===== src/rtl/escalonador_zonas.sv =====
// rtl/escalonador_zonas.sv - lighting zone power scheduler with round-robin grants and a cap on active zones
// Manual-priority preemption of long-held grants exists only when ESCALONADOR_PREEMPCAO_EN is defined.
module escalonador_zonas #(
    parameter int N_ZONAS    = 4,
    parameter int MAX_ATIVAS = 2,
    parameter int MIN_ON_T   = 5000
) (
    input  logic               clk,
    input  logic               rst,
    input  logic [N_ZONAS-1:0] req,
    input  logic [N_ZONAS-1:0] manual,
    output logic [N_ZONAS-1:0] grant,
    output logic [N_ZONAS-1:0] pendente,
    output logic [3:0]         ativas
);
    localparam int PW = $clog2(N_ZONAS);
    localparam logic [3:0] MAX_CNT = 4'(MAX_ATIVAS);

    typedef enum logic [1:0] {LIVRE, CHEIO, REVOGA} estado_t;

    estado_t            estado_q, estado_d;
    logic [N_ZONAS-1:0] grant_q, grant_d;
    logic [3:0]         ativas_q, ativas_d;
    logic [PW-1:0]      ptr_q, ptr_d;
    logic               armado_q;

    logic [N_ZONAS-1:0] mantidos, pend, pend_man, cand;
    logic [3:0]         cnt_mantidos;
    logic               achou, concede;
    logic [PW-1:0]      sel;

    function automatic logic [3:0] popcnt(input logic [N_ZONAS-1:0] v);
        logic [3:0] c;
        c = '0;
        for (int i = 0; i < N_ZONAS; i++) c = c + {3'b000, v[i]};
        return c;
    endfunction

    // Releases take effect before the new grant is chosen, so a freed slot is reusable at once.
    always_comb begin : selecao
        mantidos     = grant_q & req;
        pend         = req & ~grant_q;
        pend_man     = pend & manual;
        cand         = (pend_man != '0) ? pend_man : pend;
        cnt_mantidos = popcnt(mantidos);
        achou        = 1'b0;
        sel          = '0;
        for (int k = 0; k < N_ZONAS; k++) begin
            logic [PW-1:0] idx;
            idx = PW'((int'(ptr_q) + k) % N_ZONAS);
            if (!achou && cand[idx]) begin
                achou = 1'b1;
                sel   = idx;
            end
        end
    end

`ifdef ESCALONADOR_PREEMPCAO_EN
    localparam int HW = $clog2(MIN_ON_T + 1);
    localparam logic [HW-1:0] HOLD_MAX = HW'(MIN_ON_T);

    logic [HW-1:0]      hold_q [N_ZONAS];
    logic [N_ZONAS-1:0] hold_cheio, eleg;
    logic [PW-1:0]      vitima;
    logic               gatilho;

    // Only automatic zones that have been on for the full minimum time may be revoked.
    always_comb begin : preempcao
        hold_cheio = '0;
        for (int i = 0; i < N_ZONAS; i++) hold_cheio[i] = (hold_q[i] == HOLD_MAX);
        eleg    = mantidos & ~manual & hold_cheio;
        gatilho = (pend_man != '0) && (eleg != '0);
        vitima  = '0;
        for (int i = N_ZONAS - 1; i >= 0; i--) begin
            if (eleg[i]) vitima = PW'(i);
        end
    end

    always_ff @(posedge clk or posedge rst) begin
        if (rst) begin
            for (int i = 0; i < N_ZONAS; i++) hold_q[i] <= '0;
        end else begin
            for (int i = 0; i < N_ZONAS; i++) begin
                if (!grant_d[i] || !grant_q[i]) hold_q[i] <= '0;
                else if (hold_q[i] != HOLD_MAX) hold_q[i] <= hold_q[i] + 1'b1;
            end
        end
    end
`endif

    always_comb begin : proximo
        concede = armado_q && (estado_q != REVOGA) && (cnt_mantidos < MAX_CNT) && achou;
        grant_d = mantidos;
        ptr_d   = ptr_q;
        if (concede) begin
            grant_d[sel] = 1'b1;
            ptr_d        = (sel == PW'(N_ZONAS - 1)) ? '0 : sel + 1'b1;
        end
`ifdef ESCALONADOR_PREEMPCAO_EN
        if (estado_q == REVOGA && gatilho) grant_d[vitima] = 1'b0;
`endif
        ativas_d = popcnt(grant_d);
        estado_d = (ativas_d >= MAX_CNT) ? CHEIO : LIVRE;
`ifdef ESCALONADOR_PREEMPCAO_EN
        if (estado_q == CHEIO && gatilho && cnt_mantidos == MAX_CNT) estado_d = REVOGA;
`endif
    end

    always_ff @(posedge clk or posedge rst) begin
        if (rst) begin
            grant_q  <= '0;
            ativas_q <= '0;
            ptr_q    <= '0;
            armado_q <= 1'b0;
            estado_q <= LIVRE;
        end else begin
            grant_q  <= grant_d;
            ativas_q <= ativas_d;
            ptr_q    <= ptr_d;
            armado_q <= 1'b1;
            estado_q <= estado_d;
        end
    end

    assign grant    = grant_q;
    assign ativas   = ativas_q;
    assign pendente = req & ~grant_q;
endmodule


===== config.mk =====
export PLATFORM = ihp-sg13g2
export DESIGN_NAME = escalonador_zonas
export DESIGN_NICKNAME = d
export VERILOG_FILES = /design/src/rtl/escalonador_zonas.sv
export SDC_FILE = /design/constraint.sdc
export NUM_CORES = 1
export LEC_CHECK = 0
export BUFFER_PORTS_ARGS = -buffer_cell sg13g2_buf_4
export CAP_MARGIN = 20
export CORE_AREA = 20 20 83 86
export CTS_CLUSTER_SIZE = 7
export DETAILED_ROUTE_END_ITERATION = 6
export DIE_AREA = 0 0 103 106
export GPL_TIMING_DRIVEN = 0
export PLACE_DENSITY = 0.68
export SETUP_SLACK_MARGIN = 0.1
export SYNTH_ARGS = -nofsm -noshare
export SYNTH_HDL_FRONTEND = slang
export SYNTH_SLANG_ARGS = --single-unit

===== constraint.sdc =====
create_clock -name clk -period 1.71 [get_ports clk]
set_clock_uncertainty 0.1 [all_clocks]
set_input_delay 0.0855 -clock clk [delete_from_list [all_inputs] [get_ports clk]]
set_output_delay 0.0855 -clock clk [all_outputs]
set_load 0.02 [all_outputs]

## Word-level counts from Yosys, hierarchy flattened

Index checks and enable logic that the tools add are counted.

- Flip-flop bits (word level): 12
- Input port bits: 10
- Output and inout bits: 12
- Logic and storage cells: 63

- $add $sub $neg: 10
- Magnitude comparators: 8
- Eq/ne operators: 2
- Mux-type cells: 22
- Bitwise logic cells: 5
- Reductions and logical operators: 11

Operator list:

| kind | count |
|---|---|
| $lt A2 B3 Y1 const B | 5 |
| $and A4 B4 Y4 | 3 |
| $mux W1 | 10 |
| $mux W2 | 5 |
| $add A3 B1 Y4 | 2 |
| $bmux W1 S2 | 4 |
| $mux W4 | 2 |
| $logic_and A1 B1 Y1 | 7 |
| $add A2 B1 Y3 | 2 |
| $add A1 B1 Y2 | 2 |
| $add A2 B1 Y2 const B | 2 |
| $add A2 B2 Y2 const B | 2 |
| $ge A4 B2 Y1 const B | 1 |
| $lt A4 B2 Y1 const B | 1 |
| $not A4 Y4 | 1 |
| $or A4 B4 Y4 | 1 |
| $reduce_bool A4 Y1 | 1 |
| $logic_not A1 Y1 | 3 |
| $demux W1 S2 | 1 |
| $eq A2 B2 Y1 const B | 1 |
| $ge A2 B1 Y1 const B | 1 |
| $ne A1 B2 Y1 const B | 1 |

## Logic depth before layout (Yosys ltp)

Gate-level depths: netlist of the first run.

- Word-level depth: 28
- Gate-level depth with buffers: 9
- Depth with buffers taken out: 8

## Worst setup path after synthesis of the first run

No wires, ideal clock.

- Path kind: register to register
- Start point: register grant_q[3], in the netlist grant[3]
- End point: register ativas_q[1], in the netlist ativas[1]
- Library setup time: 0.123 ns
- Arrival time: 1.279 ns
- Data required time: 1.487 ns
- Path slack: 0.208 ns
- Stages on the path, launching flop included: 9
- Path buffers: 0
- Clock period less this slack: 1.502 ns
- Cell sequence: dfrbpq_1 nand3b_1 and2_1 a21oi_1 a22oi_1 nor2_2 mux2_1 a221oi_1 o21ai_1

- Cells in the longest elaborated chain, start to end: 26
- Elaborated cells between the ends (all ways): 42
- Those cells by class: 4 x add/sub; 3 x order compare; 20 x mux; 5 x bitwise; 10 x reduce/logical

Ends and longest elaborated chain:

| element | line | text |
|---|---|---|
| start: declaration | 22 | `logic [N_ZONAS-1:0] grant_q, grant_d;` |
| start signal: assignment | 117 | `grant_q <= grant_d;` |
| $not A4 Y4 | 42 | `pend = req & ~grant_q;` |
| $and A4 B4 Y4 | 42 |  |
| $and A4 B4 Y4 | 43 | `pend_man = pend & manual;` |
| $reduce_bool A4 Y1 | 44 | `cand = (pend_man != '0) ? pend_man : pend;` |
| $mux W4 | 44 |  |
| $bmux W1 S2 | 51 | `if (!achou && cand[idx]) begin` |
| $mux W1 (implied by the code) | 51 |  |
| $mux W1 | 51 |  |
| [11 not listed] | -- |  |
| $mux W1 (implied by the code) | 96 | `grant_d[sel] = 1'b1;` |
| $demux W1 S2 | 96 |  |
| $or A4 B4 Y4 (no line) | -- |  |
| $mux W4 * | 95 | `if (concede) begin` |
| $add A1 B1 Y2 | 35 | `for (int i = 0; i < N_ZONAS; i++) c = c + {3'b000, v[i]};` |
| $add A2 B1 Y3 | 35 |  |
| $add A3 B1 Y4 * | 35 |  |
| via ativas_d[1] | 23 | `logic [3:0] ativas_q, ativas_d;` |
| end signal: assignment | 118 | `ativas_q <= ativas_d;` |
| end: declaration | 23 |  |

Mark *: on every way through the listed nets, which the timed path passes. The rest lies on a longest branch. The select of a mux whose other input is x is not followed.
A chain may end at the register's enable or synchronous reset.

## Worst setup path in the final report of the first run

- Start point: register grant_q[3], in the netlist grant[3]
- End point: register ativas_q[0], in the netlist ativas[0]

The elaborated chain is that of the path after synthesis.

==> summary.txt, run 1 <==
Final layout
  • Non-Filler Instances: 137
  • Net count, final: 149
  • Share of layout cells above drive strength 1: 24.8%
  • Diodes inserted: 0
  • Area Overhead vs Synth: 26.0%
  • Final Core Density: 48.4%

Outcome
  • Status: finished clean

Critical path
  • FF-to-FF path depth: 8
  • Crit Path Category: reg2reg
  • Startpoint Class: flip-flop
  • Worst EP required: 1.64 ns
  • Worst EP arrival: 1.53 ns
  • Critical Path Sink Type: flip-flop
  • CP Max Fanout: 7

Synthesis
  • Post-synth top area cell: dfrbpq_1
  • Simple-Gate Fraction of Synth Area: 30.5%
  • FF+latch count, synth: 10
  • Cells after synthesis: 107
  • Most frequent cell after synthesis: o21ai_1
  • Average size of a mapped cell: 13.5 um^2
  • Top cell type's share of synthesized area: 33.8%
  • Largest family of logic cells by synthesized area: simple AND/OR/NAND/NOR gates
  • Mux contribution to synthesized area: 2.63%
  • Top FF cell, synth: dfrbpq_1
  • Sequential fraction of the synthesis area: 33.8%
  • Yosys cell types: 32
  • Post-Synthesis Cell Area: 0.00145 mm^2
  • Dominant cells by area after synthesis: dfrbpq_1 34%, o21ai_1 9.4%, and2_1 6.3%, a21oi_1 5.0%, nand2_1 4.5%
  • Yosys warns: 1
  • Net Count, Synth: 117
  • Top cells by count, synth: 15 x o21ai_1, 10 x and2_1, 10 x dfrbpq_1
  • Post-synthesis xor/xnor area fraction: 3.00%
  • Post-synthesis compound-gate area fraction: 24.1%

Die
  • Die ar.: 0.0109 mm^2
  • Tap cells: 0
  • Width of the die: 103 um
  • Core footprint: 0.00377 mm^2
  • Row count: 16
  • Chip Height: 106 um
  • Starting density of the core: 38.4%
  • Number of placed I/O pins: 22

Place
  • Placed cells: 128
  • Gpl congestion: 0.491
  • PortBufs: 20
  • Post-DP HPWL: 2600 um

GRT
  • Largest net degree at the start of global routing: 9
  • Gr usage total: 4.33%
  • Vias in the first global route: 865
  • Antenna violations before repair: 0
  • Remaining global-route overflow: 0
  • First-pass GRT wire length: 5300 um

Routing
  • DR WL/cell: 23.2 um
  • Total Wirelength: 3180 um
  • Routed via count: 861
  • DRC: 0
  • Detail Route Antenna Nets: 0
  • DR iter-0 viols: 45
  • TritonRoute pass-1 iters: 4
  • Via density: 6.28

CTS
  • Number of buffers created by CTS: 3
  • Worst-case clock buffer depth: 2
  • TritonCTS clock tree: done
  • CTS sink cnt: 10
  • Clock Root Buffer: buf_2
  • Clock-pin slew on the worst setup and hold paths: 0.06 ns
  • Clock H-tree levels: 1
  • Worst-Skew Late Latency: 0.16 ns

Timing
  • Setup-failing EPs final: 0
  • Final hold vios: 0
  • Final min period: 1.60 ns
  • Least-Margin Pin Slew: 0.224 ns
  • Unrepaired setup endpoints after global routing: true
  • Setup TNS Final: 0 ns
  • Max Clk Rate: 0.624 GHz
  • Worst slew margin: 91.1%
  • Tcrit/Tclk final: 93.7%
  • Max-fanout violation count: 0
  • Max-slew violation count: 0

Job
  • Max cap viols: 0

Power
  • VDD IR max: 4980 uV
  • Leakage Power: 132 nW
  • PwrDens: 666 mW/mm^2

Worst hold path
  • Hold crit path type: in2async
==> final timing paths <==
kind	to	slack [ns]	startpoint
worst max-delay path	ativas[0]	0.11	grant[3]
worst min-delay path	ptr_q[1]	0.07	rst
worst max register to register	ativas[0]	0.11	grant[3]
worst min register to register	ptr_q[1]	0.26	ptr_q[1]
max in group asynchronous	ativas[0]	1.14	rst
min in group clk	grant[3]	0.07	req[3]
==> logic make-up after synthesis <==
| logic type | Yosys count |
|---|---|
| other | 2 |
| flip-flops | 10 |
| AO/OA/AOI/OAI | 34 |
| multiplexers | 2 |
| AND/OR/NAND/NOR | 45 |
| buffers and inverters | 11 |
| XOR/XNOR | 3 |
==> power breakdown <==
part           internal (W)   total, W  switching [W]
Combinational      0.000300   0.000635       0.000335
Sequential         0.000440   0.000499      0.0000592
Clock             0.0000349  0.0000835      0.0000484
Total              0.000774    0.00122       0.000443
==> worst max-delay path: stages, from the launching register on <==
cell,delay [ns]
dfrbpq_2,0.23
nand3b_1,0.19
and3_1,0.14
a221oi_1,0.15
a22oi_1,0.16
a21oi_2,0.14
mux2_2,0.20
o21ai_1,0.06
xnor2_1,0.12
==> layout by cell type (no fill, tap or decap) <==
cell      instances
and3_1            3
buf_2             4
mux2_2            1
a21oi_1           7
a21oi_2           3
nand3_1           3
a22oi_1           3
inv_1             9
nor2b_1           2
o21ai_1          15
or2_1             1
nand2b_1          2
and2_1           10
mux2_1            1
nand2_1           9
dfrbpq_2          1
nor2_1            1
buf_1             7
nor3_1            1
dfrbpq_1          9
or4_1             1
nand3b_1          5
tiehi             1
nand4_1           2
a221oi_1          2
buf_4            21
nor2_2            1
a21o_1            4
nand2_2           1
nor2b_2           2
xnor2_1           2
or3_1             1
xor2_1            1
tielo             1
==> through the flow <==
stage | power (W) | hold WS [ns] | cell area (um^2) | worst slack [ns]
after floorplan | 0.000895 | 0.104 | 1450 | 0.208
after global placement | 0.00109 | 0.198 | 1740 | 0.0662
after detailed placement | 0.00110 | 0.219 | 1750 | 0.0405
after CTS | 0.00120 | 0.0492 | 1800 | 0.128
after global routing | 0.00130 | 0.0727 | 1830 | 0.00740
final | 0.00122 | 0.0678 | 1830 | 0.107
==> registers in the layout (all words and copies together) (netlist names) <==
signal    flops
grant         4
ptr_q         2
armado_q      1
ativas        3
==> routing by layer <==
metal	GRT usage (%)	part of all wire (%)	vias to the layer above	wire, um
Metal5	0	0	-	0
Metal3	5.83	40	19	1270
Metal2	12.5	58	401	1850
Metal1	-	-	441	-
Metal4	0	1.7	0	53
==> cell type report <==
class / instances / area (um^2)
fillers: 235 / 1950
multi-input cells: 84 / 880
flip-flops and latches: 10 / 492
repair buffers: 27 / 343
inverters: 9 / 49.0
clock buffers: 3 / 27.2
plain buffers: 2 / 21.8
tie cells: 2 / 14.5
==> what timing repair did <==
action	4_1_cts	5_1_grt
cloned	0	0
setup endpoints to repair	2	2
pin swaps	2	4
hold buffers	0	0
endpoints found under the hold margin	0	0
gates resized for setup	1	2
setup buffers	3	3
No activity file was read; power rests on OpenSTA's default activity.
==> inputs of run 2 (changes only) <==
REMOVE_ABC_BUFFERS = 1   (was default)
clock period = 1.7 ns   (was 1.71 ns; I/O delays follow)
==> summary.txt, run 2 (synthesis results as in run 1) <==
Routing
  • Routed via count: 903
  • Metal2 WL: 2130 um
  • DR WL/cell: 23.4 um
  • DRC: 0
  • Via density: 5.98
  • WL Metal3: 1330 um
  • Detail Route Antenna Nets: 0
  • Total Wirelength: 3530 um
  • DR iter-0 viols: 65
  • TritonRoute pass-1 iters: 4
  • Metal4 WL: 62 um

Outcome
  • Status: finished clean

Final layout
  • Area Overhead vs Synth: 34.0%
  • Diodes inserted: 0
  • Post-route cell area: 0.00194 mm^2
  • Non-Filler Instances: 151
  • Number of flip-flops under the largest register name: 4
  • Share of layout cells above drive strength 1: 25.8%
  • Commonest non-fill, non-tap cell in the layout: buf_4
  • Most frequent cells in the layout: 22 x buf_4, 20 x buf_1, 15 x o21ai_1
  • Net count, final: 163

Power
  • VDD IR max: 3520 uV
  • Net switching power: 0.000471 W
  • Leakage Power: 126 nW
  • Switch share: 36.3%
  • Clock share of power: 6.5%
  • PwrDens: 667 mW/mm^2
  • Tot Pwr: 0.00130 W
  • Reg power frac: 38.4%
  • Internal: 0.000825 W
  • Comb power frac: 55.1%

CTS
  • Clock H-tree levels: 1
  • TritonCTS clock tree: done
  • Clock Root Buffer: buf_2
  • Number of buffers created by CTS: 3
  • Worst-case clock buffer depth: 2
  • Clock-pin slew on the worst setup and hold paths: 0.07 ns
  • Worst-Skew Late Latency: 0.17 ns
  • CTS sink cnt: 10
  • CTS hold repair buffers: 0

Timing
  • Max-slew violation count: 0
  • Worst slew margin: 90.1%
  • Setup-failing EPs final: 0
  • Unrepaired setup endpoints after global routing: true
  • Least-Margin Pin Slew: 0.249 ns
  • Final min period: 1.68 ns
  • Final hold vios: 0
  • Max-fanout violation count: 0
  • Tcrit/Tclk final: 98.7%
  • Max Clk Rate: 0.596 GHz

Critical path
  • CP Max Fanout: 6
  • Critical Path Sink Type: flip-flop
  • Startpoint Class: flip-flop
  • Slowest CP cell: dfrbpq_2
  • Max incr delay on CP: 0.22 ns
  • Worst EP arrival: 1.62 ns
  • Worst path cell trace: nand3b_1 > buf_4 > and3_1 > a221oi_1 > a22oi_1 > buf_1 > a21oi_2 > mux2_2 > o21ai_1 > xnor2_1
  • Worst EP required: 1.64 ns
  • Crit Path Category: reg2reg

GRT
  • First-pass GRT wire length: 5160 um
  • Gr usage total: 4.33%
  • Largest net degree at the start of global routing: 9
  • Vias in the first global route: 824
  • Remaining global-route overflow: 0
  • Antenna violations before repair: 0

Place
  • Gpl congestion: 0.493
  • Post-DP HPWL: 2600 um
  • Placed Area: 0.00173 mm^2
  • Placed cells: 126
  • PortBufs: 20

Worst hold path
  • Hold crit path type: in2reg

Die
  • Width of the die: 103 um
  • Core footprint: 0.00377 mm^2
  • Row count: 16
  • Number of placed I/O pins: 22
  • Tap cells: 0
  • Die ar.: 0.0109 mm^2
  • Starting density of the core: 38.4%
  • Chip Height: 106 um

Job
  • Max cap viols: 0
run 2: cell count changes in the layout (fill, tap and decap cells not counted):
cell | previous run | this run
and2_1 | 10 | 9
and2_2 | 0 | 1
buf_1 | 7 | 20
buf_4 | 21 | 22
dfrbpq_1 | 9 | 6
dfrbpq_2 | 1 | 4
run 2: routing by layer:
metal	part of all wire [%]	up-vias	global-route usage (%)
Metal3	38	20	5.96
Metal5	0	-	0
Metal4	1.8	0	0
Metal1	-	467	-
Metal2	61	416	12.4
run 2: cell type report:
cell class	instances	area [um^2]
flip-flops and latches	10	497
tie cells	2	14.5
fillers	229	1830
repair buffers	43	474
clock buffers	3	27.2
inverters	9	49.0
multi-input cells	84	882
run 2: final timing paths:
check / start / to / slack, ns / cells after the start
max: grant[3] / ativas[0] / 0.02 / 10
min: req[3] / grant[3] / 0.04 / 3
max reg2reg: grant[3] / ativas[0] / 0.02 / 10
min reg2reg: ptr_q[1] / ptr_q[1] / 0.25 / 2
max in group asynchronous: rst / ativas[2] / 1.11 / 3
min in group asynchronous: rst / ptr_q[1] / 0.07 / 2
run 2: critical path: cells and delay by family, from the launching register on:
| family | cells | cell delay, ns |
|---|---|---|
| flip-flops | 1 | 0.22 |
| multiplexers | 1 | 0.21 |
| AND/OR/NAND/NOR | 2 | 0.22 |
| buffers and inverters | 2 | 0.22 |
| XOR/XNOR | 1 | 0.12 |
| AO/OA/AOI/OAI | 4 | 0.48 |
run 2: metrics by stage:
step	worst slack, ns	utilization, %	setup TNS (ns)	hold WS [ns]
finish	0.0227	51.5	0	0.0355
global route	-0.00768	51.5	-0.00768	0.0396
CTS	0.104	48.3	0	0.0174
detailed placement	-0.0223	45.7	-0.0223	0.203
global placement	0.0486	45.5	0	0.197
floorplan	0.164	-	0	0.104
run 2: power by group through the flow:
| stage | Combinational (W) | Sequential [W] | Clock, W |
|---|---|---|---|
| finish | 0.000714 | 0.000497 | 0.0000849 |
| global placement | 0.000612 | 0.000510 | 0 |
| CTS | 0.000631 | 0.000501 | 0.0000881 |
| floorplan | 0.000388 | 0.000532 | 0 |
| global route | 0.000774 | 0.000508 | 0.0000984 |
| detailed placement | 0.000628 | 0.000512 | 0 |
run 2: repair_timing:
| item | 4_1_cts | 5_1_grt |
|---|---|---|
| resized for setup | 3 | 3 |
| setup buffers | 7 | 15 |
| hold endpoints to repair | 0 | 0 |
| pin swaps | 2 | 10 |
| endpoints found under the setup margin | 2 | 2 |
